File: config.mk
export PLATFORM = ihp-sg13g2
export DESIGN_NAME = assoc_dcache
export DESIGN_NICKNAME = d
export VERILOG_FILES = /design/src/rtl/assoc_dcache.sv
export SDC_FILE = /design/constraint.sdc
export NUM_CORES = 2
export LEC_CHECK = 0
export BUFFER_PORTS_ARGS = -buffer_cell sg13g2_buf_2
export CAP_MARGIN = 0
export CORE_MARGIN = 18
export CORE_UTILIZATION = 45
export CTS_CLUSTER_SIZE = 7
export DETAILED_ROUTE_END_ITERATION = 10
export SYNTH_ARGS = -nofsm -noshare
export SYNTH_HDL_FRONTEND = slang
export SYNTH_SLANG_ARGS = --single-unit
File: constraint.sdc
create_clock -name CLK -period 4.7 [get_ports CLK]
set_input_delay 0.705 -clock CLK [delete_from_list [all_inputs] [get_ports CLK]]
set_output_delay 0.705 -clock CLK [all_outputs]
set_load 0.005 [all_outputs]
File: src/rtl/assoc_dcache.sv
// assoc_dcache: set-associative, write-back, write-allocate data cache with true-LRU
// replacement and a halt-triggered flush that writes back every dirty line, then
// stores the hit count to HITCNT_ADDR.
//
// Ports:
//   CLK, nRST           clock (rising edge), asynchronous active-low reset
//   halt                requests a flush (sampled only when idle)
//   dmemREN, dmemWEN    datapath read / write request (both high = write)
//   dmemaddr, dmemstore datapath word-aligned byte address and write data
//   dmemload, dhit      read data and request-complete strobe
//   flushed             flush complete, held until reset
//   memREN, memWEN      RAM read / write request (never both high)
//   memaddr, memstore   RAM byte address and write data
//   memload, dwait      RAM read data and busy flag
module assoc_dcache #(
    parameter int unsigned NSETS       = 8,
    parameter int unsigned NWAYS       = 2,
    parameter int unsigned BLKWORDS    = 2,
    parameter logic [31:0] HITCNT_ADDR = 32'h3100
) (
    input  logic        CLK,
    input  logic        nRST,
    input  logic        halt,
    input  logic        dmemREN,
    input  logic        dmemWEN,
    input  logic [31:0] dmemaddr,
    input  logic [31:0] dmemstore,
    output logic [31:0] dmemload,
    output logic        dhit,
    output logic        flushed,
    output logic        memREN,
    output logic        memWEN,
    output logic [31:0] memaddr,
    output logic [31:0] memstore,
    input  logic [31:0] memload,
    input  logic        dwait
);

    localparam int unsigned WW      = (BLKWORDS > 1) ? $clog2(BLKWORDS) : 1;
    localparam int unsigned IW      = $clog2(NSETS);
    localparam int unsigned AW      = (NWAYS > 1) ? $clog2(NWAYS) : 1;
    localparam int unsigned IDX_LSB = 2 + $clog2(BLKWORDS);
    localparam int unsigned TAG_LSB = IDX_LSB + IW;
    localparam int unsigned TW      = 32 - TAG_LSB;

    typedef enum logic [2:0] {IDLE, WB, FILL, FLUSH, CNT_WR, DONE} state_t;

    state_t          state_q, state_d;
    logic [WW-1:0]   word_q, word_d;
    logic [AW-1:0]   victim_q, victim_d;
    logic [IW-1:0]   fset_q, fset_d;
    logic [AW-1:0]   fway_q, fway_d;
    logic [31:0]     hitcnt_q;

    logic            valid_q [NSETS][NWAYS];
    logic            dirty_q [NSETS][NWAYS];
    // Per-way age: 0 = MRU, larger = older; the oldest way is the LRU victim.
    logic [AW-1:0]   age_q   [NSETS][NWAYS];
    logic [TW-1:0]   tag_q   [NSETS][NWAYS];
    logic [31:0]     data_q  [NSETS][NWAYS][BLKWORDS];

    logic            req, is_wr;
    logic [IW-1:0]   req_idx;
    logic [TW-1:0]   req_tag;
    logic [WW-1:0]   req_word;
    logic            hit;
    logic [AW-1:0]   hit_way;
    logic [AW-1:0]   vic_sel;
    logic            vic_found;
    logic [AW-1:0]   best_age;
    logic            last_word, last_line;
    logic            wr_hit, fill_we, fill_done, wb_done, fl_wb_done, fl_adv;
    logic            unused_addr;

    assign unused_addr = ^dmemaddr[1:0];

    function automatic logic [31:0] blk_addr(input logic [TW-1:0] t, input logic [IW-1:0] i,
                                             input logic [WW-1:0] w);
        logic [31:0] a;
        a = 32'(t) << TAG_LSB;
        a = a | (32'(i) << IDX_LSB);
        a = a | (32'(w) << 2);
        return a;
    endfunction

    // Address decode. The datapath holds the request stable across a miss, so WB and
    // FILL keep using the live address for index and tag.
    assign req      = dmemREN | dmemWEN;
    assign is_wr    = dmemWEN;
    assign req_idx  = IW'(dmemaddr >> IDX_LSB);
    assign req_tag  = TW'(dmemaddr >> TAG_LSB);
    assign req_word = WW'((dmemaddr >> 2) & 32'(BLKWORDS - 1));

    assign last_word = (word_q == WW'(BLKWORDS - 1));
    assign last_line = (fset_q == IW'(NSETS - 1)) && (fway_q == AW'(NWAYS - 1));

    // Tag match.
    always_comb begin
        hit     = 1'b0;
        hit_way = '0;
        for (int w = 0; w < NWAYS; w++) begin
            if (valid_q[req_idx][w] && (tag_q[req_idx][w] == req_tag)) begin
                hit     = 1'b1;
                hit_way = AW'(w);
            end
        end
    end

    // Victim: lowest invalid way, else the oldest way (lowest index on a tie).
    always_comb begin
        vic_sel   = '0;
        vic_found = 1'b0;
        best_age  = age_q[req_idx][0];
        for (int w = 0; w < NWAYS; w++) begin
            if (!valid_q[req_idx][w] && !vic_found) begin
                vic_sel   = AW'(w);
                vic_found = 1'b1;
            end
        end
        if (!vic_found) begin
            for (int w = 1; w < NWAYS; w++) begin
                if (age_q[req_idx][w] > best_age) begin
                    best_age = age_q[req_idx][w];
                    vic_sel  = AW'(w);
                end
            end
        end
    end

    // Next state and outputs.
    always_comb begin
        state_d    = state_q;
        word_d     = word_q;
        victim_d   = victim_q;
        fset_d     = fset_q;
        fway_d     = fway_q;
        dhit       = 1'b0;
        dmemload   = '0;
        flushed    = 1'b0;
        memREN     = 1'b0;
        memWEN     = 1'b0;
        memaddr    = '0;
        memstore   = '0;
        wr_hit     = 1'b0;
        fill_we    = 1'b0;
        fill_done  = 1'b0;
        wb_done    = 1'b0;
        fl_wb_done = 1'b0;
        fl_adv     = 1'b0;

        case (state_q)
            IDLE: begin
                if (halt) begin
                    state_d = FLUSH;
                    fset_d  = '0;
                    fway_d  = '0;
                    word_d  = '0;
                end else if (req) begin
                    if (hit) begin
                        dhit     = 1'b1;
                        dmemload = data_q[req_idx][hit_way][req_word];
                        wr_hit   = is_wr;
                    end else begin
                        victim_d = vic_sel;
                        word_d   = '0;
                        state_d  = (valid_q[req_idx][vic_sel] && dirty_q[req_idx][vic_sel])
                                   ? WB : FILL;
                    end
                end
            end

            WB: begin
                memWEN   = 1'b1;
                memaddr  = blk_addr(tag_q[req_idx][victim_q], req_idx, word_q);
                memstore = data_q[req_idx][victim_q][word_q];
                if (!dwait) begin
                    if (last_word) begin
                        word_d  = '0;
                        wb_done = 1'b1;
                        state_d = FILL;
                    end else begin
                        word_d = word_q + 1'b1;
                    end
                end
            end

            FILL: begin
                memREN  = 1'b1;
                memaddr = blk_addr(req_tag, req_idx, word_q);
                if (!dwait) begin
                    fill_we = 1'b1;
                    if (last_word) begin
                        word_d    = '0;
                        fill_done = 1'b1;
                        state_d   = IDLE;
                    end else begin
                        word_d = word_q + 1'b1;
                    end
                end
            end

            FLUSH: begin
                if (valid_q[fset_q][fway_q] && dirty_q[fset_q][fway_q]) begin
                    memWEN   = 1'b1;
                    memaddr  = blk_addr(tag_q[fset_q][fway_q], fset_q, word_q);
                    memstore = data_q[fset_q][fway_q][word_q];
                    if (!dwait) begin
                        if (last_word) begin
                            word_d     = '0;
                            fl_wb_done = 1'b1;
                            fl_adv     = 1'b1;
                        end else begin
                            word_d = word_q + 1'b1;
                        end
                    end
                end else begin
                    fl_adv = 1'b1;
                end
                if (fl_adv) begin
                    if (last_line) begin
                        state_d = CNT_WR;
                    end else if (fway_q == AW'(NWAYS - 1)) begin
                        fway_d = '0;
                        fset_d = fset_q + 1'b1;
                    end else begin
                        fway_d = fway_q + 1'b1;
                    end
                end
            end

            CNT_WR: begin
                memWEN   = 1'b1;
                memaddr  = HITCNT_ADDR;
                memstore = hitcnt_q;
                if (!dwait) begin
                    state_d = DONE;
                end
            end

            DONE: begin
                flushed = 1'b1;
            end

            default: state_d = IDLE;
        endcase
    end

    // FSM state and counters.
    always_ff @(posedge CLK or negedge nRST) begin
        if (!nRST) begin
            state_q  <= IDLE;
            word_q   <= '0;
            victim_q <= '0;
            fset_q   <= '0;
            fway_q   <= '0;
            hitcnt_q <= '0;
        end else begin
            state_q  <= state_d;
            word_q   <= word_d;
            victim_q <= victim_d;
            fset_q   <= fset_d;
            fway_q   <= fway_d;
            if (dhit) begin
                hitcnt_q <= hitcnt_q + 32'd1;
            end
        end
    end

    // Line metadata. Valid is only set once the last fill word lands, so a reset
    // mid-transfer can never leave a partial line valid.
    always_ff @(posedge CLK or negedge nRST) begin
        if (!nRST) begin
            for (int s = 0; s < NSETS; s++) begin
                for (int w = 0; w < NWAYS; w++) begin
                    valid_q[s][w] <= 1'b0;
                    dirty_q[s][w] <= 1'b0;
                    age_q[s][w]   <= '0;
                end
            end
        end else begin
            if (dhit) begin
                // Hit way becomes MRU; ways no older than it age by one.
                for (int w = 0; w < NWAYS; w++) begin
                    if (AW'(w) == hit_way) begin
                        age_q[req_idx][w] <= '0;
                    end else if ((age_q[req_idx][w] <= age_q[req_idx][hit_way]) &&
                                 (age_q[req_idx][w] != AW'(NWAYS - 1))) begin
                        age_q[req_idx][w] <= age_q[req_idx][w] + 1'b1;
                    end
                end
            end
            if (wr_hit) begin
                dirty_q[req_idx][hit_way] <= 1'b1;
            end
            if (wb_done) begin
                dirty_q[req_idx][victim_q] <= 1'b0;
            end
            if (fill_done) begin
                valid_q[req_idx][victim_q] <= 1'b1;
                dirty_q[req_idx][victim_q] <= 1'b0;
            end
            if (fl_wb_done) begin
                dirty_q[fset_q][fway_q] <= 1'b0;
            end
        end
    end

    // Tag and data storage; contents are qualified by valid, so no reset needed.
    always_ff @(posedge CLK) begin
        if (wr_hit) begin
            data_q[req_idx][hit_way][req_word] <= dmemstore;
        end
        if (fill_we) begin
            data_q[req_idx][victim_q][word_q] <= memload;
        end
        if (fill_done) begin
            tag_q[req_idx][victim_q] <= req_tag;
        end
    end

endmodule

=== Word level (Yosys, flattened, before mapping) ===
Memories as Yosys holds them, arrays and structs flattened.
Index checks and enable logic that the tools add are counted.

* Bits in writable memories: 1440
* Flip-flop bits (word level): 89
* Memories kept: 2
* Word-level logic and storage cells: 578

* Bitwise operators: 159
* Muxes and demuxes: 292
* Add/subtract/negate cells: 6
* Reduce and logical (&&, ||, !) cells: 26
* Eq/ne operators: 21
* $lt $le $gt $ge: 18

{| class="wikitable"
|+ Memories
! name !! depth !! width !! read ports !! clocked after memory_dff !! write ports !! line !! RTL
|-
| data_q || 8 || 128 || 2 || 0 || 1 || 60 || <nowiki>logic [31:0] data_q [NSETS][NWAYS][BLKWORDS];</nowiki>
|-
| tag_q || 8 || 52 || 2 || 0 || 1 || 59 || <nowiki>logic [TW-1:0] tag_q [NSETS][NWAYS];</nowiki>
|}

{| class="wikitable"
|+ Operator list
! operator !! number
|-
| 64-bit 2-to-1 mux || 11
|-
| 32-bit 2-to-1 mux || 17
|-
| 128-bit 2-to-1 mux || 2
|-
| 1-bit 2-to-1 mux || 189
|-
| 26-bit 2-to-1 mux || 7
|-
| 16-bit 2-to-1 mux || 9
|-
| 1-bit OR || 129
|-
| 64-bit demux with 1-bit select || 2
|-
| 32-bit one-hot mux with 4 select lines || 1
|-
| 32-bit by 3-bit OR with 32-bit output || 3
|-
| 32-bit by 6-bit OR with 32-bit output || 3
|-
| 32-bit one-hot mux with 3 select lines || 1
|-
| 16-bit bitwise AND || 5
|-
| 32-bit demux with 1-bit select || 2
|-
| 16-bit inverter || 4
|-
| 26-bit == test || 2
|-
| 52-bit 2-to-1 mux || 1
|-
| 3-bit 2-to-1 mux || 14
|-
| 32-bit by 1-bit adder with 32-bit output, second input constant || 1
|-
| 16-bit bitwise mux || 2
|-
| 16-bit OR || 2
|-
| 2-bit binary-select mux with 3-bit select || 5
|-
| 2-bit demux with 3-bit select || 5
|-
| 2-bit 2-to-1 mux || 15
|-
| 31 further kinds || 90
|}

=== Logic depth before layout (Yosys ltp) ===
* Depth after elaboration: 21
* Mapped depth: 19

=== Worst setup path before layout ===
No wires, ideal clock.

* Kind: input to output
* Start: input dmemaddr[3]
* End: output dmemload[14]
* Arrival time: 2.511 ns
* Required time: 3.995 ns
* Path slack: 1.484 ns
* Stages: 16
* Path through: buf_16 > buf_16 > buf_8 > and2_1 > mux4_1 > a21oi_1 > xnor2_1 > nor4_2 > nand4_1 > buf_2 > nor4_1 > buf_2 > buf_8 > buf_8 > mux4_1 > nor2_1

* Cells in the longest elaborated chain, start to end: 17

{| class="wikitable"
|+ Ends and longest elaborated chain
! what !! line !! RTL
|-
| from (decl) || 26 || <nowiki>input logic [31:0] dmemaddr,</nowiki>
|-
| parallel branches: the longest is 13 deep, another holds memory read 8 x 52 bit || - ||
|-
| 32-bit 2-to-1 mux * || 159 || <nowiki>if (hit) begin</nowiki>
|-
| 32-bit 2-to-1 mux * || 158 || <nowiki>end else if (req) begin</nowiki>
|-
| 32-bit 2-to-1 mux * || 153 || <nowiki>if (halt) begin</nowiki>
|-
| 32-bit 2-to-1 mux * || 151 || <nowiki>case (state_q)</nowiki>
|-
| to (decl) || 28 || <nowiki>output logic [31:0] dmemload,</nowiki>
|}

Mark *: on every way between the ends. The select of a mux whose other input is x is not followed.

=== Worst setup path in the final report ===
* Start: input dmemaddr[4]
* End: output dmemload[11]

Same word-level chain as after synthesis.

==> metrics.txt <==
run status=complete, but fails checks; failing checks=max-fanout violations, negative setup slack; I/O Pins=between 200 and 250; Die Y=between 600 and 700 um; H-tree Lvls=5; clock share of power=0.405; Starting DRT DRC Count=approximately 6,700; Fin Hold WS=287.2 ps; critical path's largest stage delay=roughly 500 ps; CTS tree=done; routed len/inst=about 51 um; Crit path required time=3990 ps; filler instances=18,240; Reg clk slew, reported paths=roughly 20 ps; placed cells=9,036; syn_area_per_cell=approximately 21 um^2; final setup margin=-45.97 ps; LEAKAGE=roughly 12,000 nW; Synth Register Bits=approximately 1,500; YS warnings=1; initial antenna violation count=2; Util after Layout=0.5144; setup bufs post-CTS=0; MaxCap Viol Count=0; fin cells=slightly above 9,000; Initial Util=0.4516; buffer and inverter count on the worst path=6; Sink Count=~1,500; die width=623.3 um; prevailing post-synth register cell=dfrbpq_1; Max Root-Sink Buffers=4; CTS Buf Count=roughly 270; FP Rows=155; fmax=210.7 MHz; sequential fraction of the synthesis area=0.4828; Hold Fails Final Rpt=0; Startpoint Class=input pin; Clock Skews=between 20 and 25 ps; critical path class=in -> out; hold wc startpoint=age_q[10]$_DFFE_PN0P_; FF-to-FF Start=fset_q[1]$_DFFE_PN0P_; cell area after synthesis=roughly 160,000 um^2; Register Area=around 75,000 um^2; Period minus WS final=approximately 4700 ps; Vias/cell=between 7 and 8; GRT Overall Usage=0.1512; first-pass GRT wire length=between 600,000 and 700,000 um; Internal=between 20 and 30 mW; n_taps=0; fin nets=approximately 9,400; number of global-route vias before repair=roughly 68,000; Crit Path Max Fanout=8; Worst Tran Pin Value=1245 ps; Final Power=31.55 mW; post-route clock period utilization=1.010; RSZ-0062 raised after global routing=false; Final Max Slew Viols=0; Gate Count Post-Synth=around 7,300; DP Area=164,400 um^2; # setup viols final=1; DP HPWL=approximately 360,000 um; DRC=0; CP delay by family, top=simple AND/OR/NAND/NOR gates; routing usage on Metal3=0.2574; worst min-delay path category=reg -> reg; grt total ovfl=0; PwrDens=roughly 180 nW/um^2; CP Cell Sequence=buf_2 > buf_2 > nand2b_1 > nor2_1 > a221oi_1 > a21oi_1 > nand4_1 > nor4_2 > buf_8 > buf_8 > buf_1 > mux4_1 > nor2_1 > buf_2; Routed WL=474,200 um; drt first pass iters=5; setup TNS=-45.97 ps; GR Util Metal4=0.02029; Multi-input gate area=a little under 70,000 um^2; share of total power in sequential cells=0.559; pin count of the biggest net entering global routing=17; area growth from synthesis to layout=13.92%; Via Count=approximately 70,000; share of cells above drive strength 1=0.08185; Peak VDD IR=around 7.9 mV; Crit. Startpoint=dmemaddr[4]; setup slack at placement=roughly 33 ps; Switch Pwr=about 5.2 mW; Arrival @ worst endpoint=4040 ps; Sw Ratio=0.1638; Metal2 GRT Util=0.3317; grt peak-use layer=Metal2; combinational power share=0.036; most frequent CP cell=buf_2; worst skew pair latency=between 400 and 500 ps; Routed Antenna Nets=0; Max-slew headroom=0.5035; post-route design area=about 180,000 um^2; DIE AREA=roughly 390,000 um^2; slowest CP cell=a221oi_1; number of port buffers=approximately 200; max-fanout violation count=1; Placer Congestion=around 0.56; core footprint=343,700 um^2; post-synthesis cell type count=42; Setup crit end kind=output pin; Root Driver=buf_16
-- power groups by stage --
stage	Clock [mW]	Sequential, mW	Combinational, mW
3_3_place_gp	0	17.8	1.08
5_1_grt	13.2	17.6	1.22
2_1_floorplan	0	17.8	0.698
4_1_cts	12.7	17.6	1.09
6_report	12.8	17.6	1.14
3_5_place_dp	0	17.8	1.09
-- state kept, by name, summed over array words and instances, names as in the netlist --
signal and cells:
age_q 16, data_q 1024, dirty_q 16, fset_q 3, fway_q 1, hitcnt_q 32, last_word 1, state_q 3
tag_q 416, valid_q 16, victim_q 1
-- final timing paths --
| check | end | slack (ps) | cells after the start |
|---|---|---|---|
| worst max-delay path | dmemload[11] | -50 | 14 |
| worst min-delay path | age_q[10]$_DFFE_PN0P_ | 290 | 2 |
| worst max register to register | dirty_q[10]$_DFF_PN0_ | 910 | 12 |
| worst min register to register | age_q[10]$_DFFE_PN0P_ | 290 | 2 |
| max in group asynchronous | hitcnt_q[8]$_DFFE_PN0P_ | 3130 | 4 |
| min in group asynchronous | state_q[2]$_DFFE_PN0P_ | 570 | 1 |
-- worst register-to-register path: stages (launching register included) --
cell and delay (ps):
dfrbpq_1 380, buf_1 280, inv_1 170, nor2_1 520, and4_1 290, nor4_1 60
a21oi_1 180, a21oi_1 200, or2_1 390, buf_4 250, buf_2 200, nor3_1 530
a221oi_1 200
-- placed cells by master, fill, tap and decap left out, types with 25 or more instances in the layout --
| cell type | n |
|---|---|
| a21o_1 | 42 |
| a21oi_1 | 253 |
| a221oi_1 | 122 |
| a22oi_1 | 1048 |
| and2_1 | 63 |
| and4_1 | 73 |
| buf_1 | 824 |
| buf_16 | 274 |
| buf_2 | 363 |
| buf_4 | 49 |
| buf_8 | 37 |
| dfrbpq_1 | 1529 |
| inv_1 | 49 |
| mux2_1 | 1853 |
| mux4_1 | 150 |
| nand2_1 | 145 |
| nand2b_1 | 78 |
| nand3_1 | 74 |
| nand4_1 | 167 |
| nor2_1 | 182 |
| nor2b_1 | 38 |
| nor3_1 | 33 |
| o21ai_1 | 186 |
| or2_1 | 54 |
| tiehi | 1440 |
| xnor2_1 | 52 |
| xor2_1 | 25 |
-- timing repair --
action                                  in CTS  in global routing
gates resized for setup                      0                  3
hold buffers                                 0                  0
endpoints found under the setup margin       0                 35
-- layer usage --
layer | share of wire | vias up | routed length (um)
Metal5 | 0.0093 | - | 4431
Metal4 | 0.092 | 326 | 43600
Metal3 | 0.47 | 4802 | 220600
Metal2 | 0.43 | 33990 | 205600
Metal1 | - | 31390 | -
-- cell type report --
type | count | area share
Antenna cell | 1 | 0.00003079
Timing Repair Buffer | 1274 | 0.06167
Multi-Input combinational cell | 4739 | 0.3837
Clock inverter | 1 | 0.00006158
Inverter | 52 | 0.001652
Clock buffer | 273 | 0.07004
Tie cell | 1442 | 0.05920
Sequential cell | 1529 | 0.4237
-- cell usage after synthesis (2+ instances only) --
cell type  number  share of area
or3_1           5        0.00041
buf_2         183          0.011
nand3_1        74         0.0043
nor2_2          3        0.00021
nor2b_2         3        0.00025
nand4_1       167          0.012
a21o_2          2        0.00019
o21ai_1       186          0.011
mux4_1        150          0.037
a221oi_1      122          0.011
or4_1           6        0.00056
a22oi_1      1048          0.073
a21oi_2        16         0.0015
and2_1         64         0.0037
inv_2           2       0.000094
and3_1         22         0.0018
buf_4          64         0.0060
dfrbpq_1     1529           0.48
buf_8          74          0.011
buf_1         573          0.027
or2_1          54         0.0032
nand3b_1       13         0.0011
a21o_1         42         0.0034
inv_1          49         0.0017
nor2b_1        38         0.0022
nor2_1        183         0.0086
nor3_1         33         0.0019
xnor2_1        52         0.0049
a21oi_1       253          0.015
nand2_1       145         0.0068
buf_16         81          0.024
nor4_2          6        0.00084
nor4_1         21         0.0015
xor2_1         25         0.0023
mux2_1       1853           0.22
and4_1         73         0.0068
nand2b_1       78         0.0046
-- cell families after synthesis --
group,share of synthesized area
buffers and inverters,0.08030
XOR/XNOR,0.007204
AO/OA/AOI/OAI,0.1155
multiplexers,0.2535
other,0.00009355
AND/OR/NAND/NOR,0.06061
flip-flops,0.4828
Power figures use the tool's default switching activity.
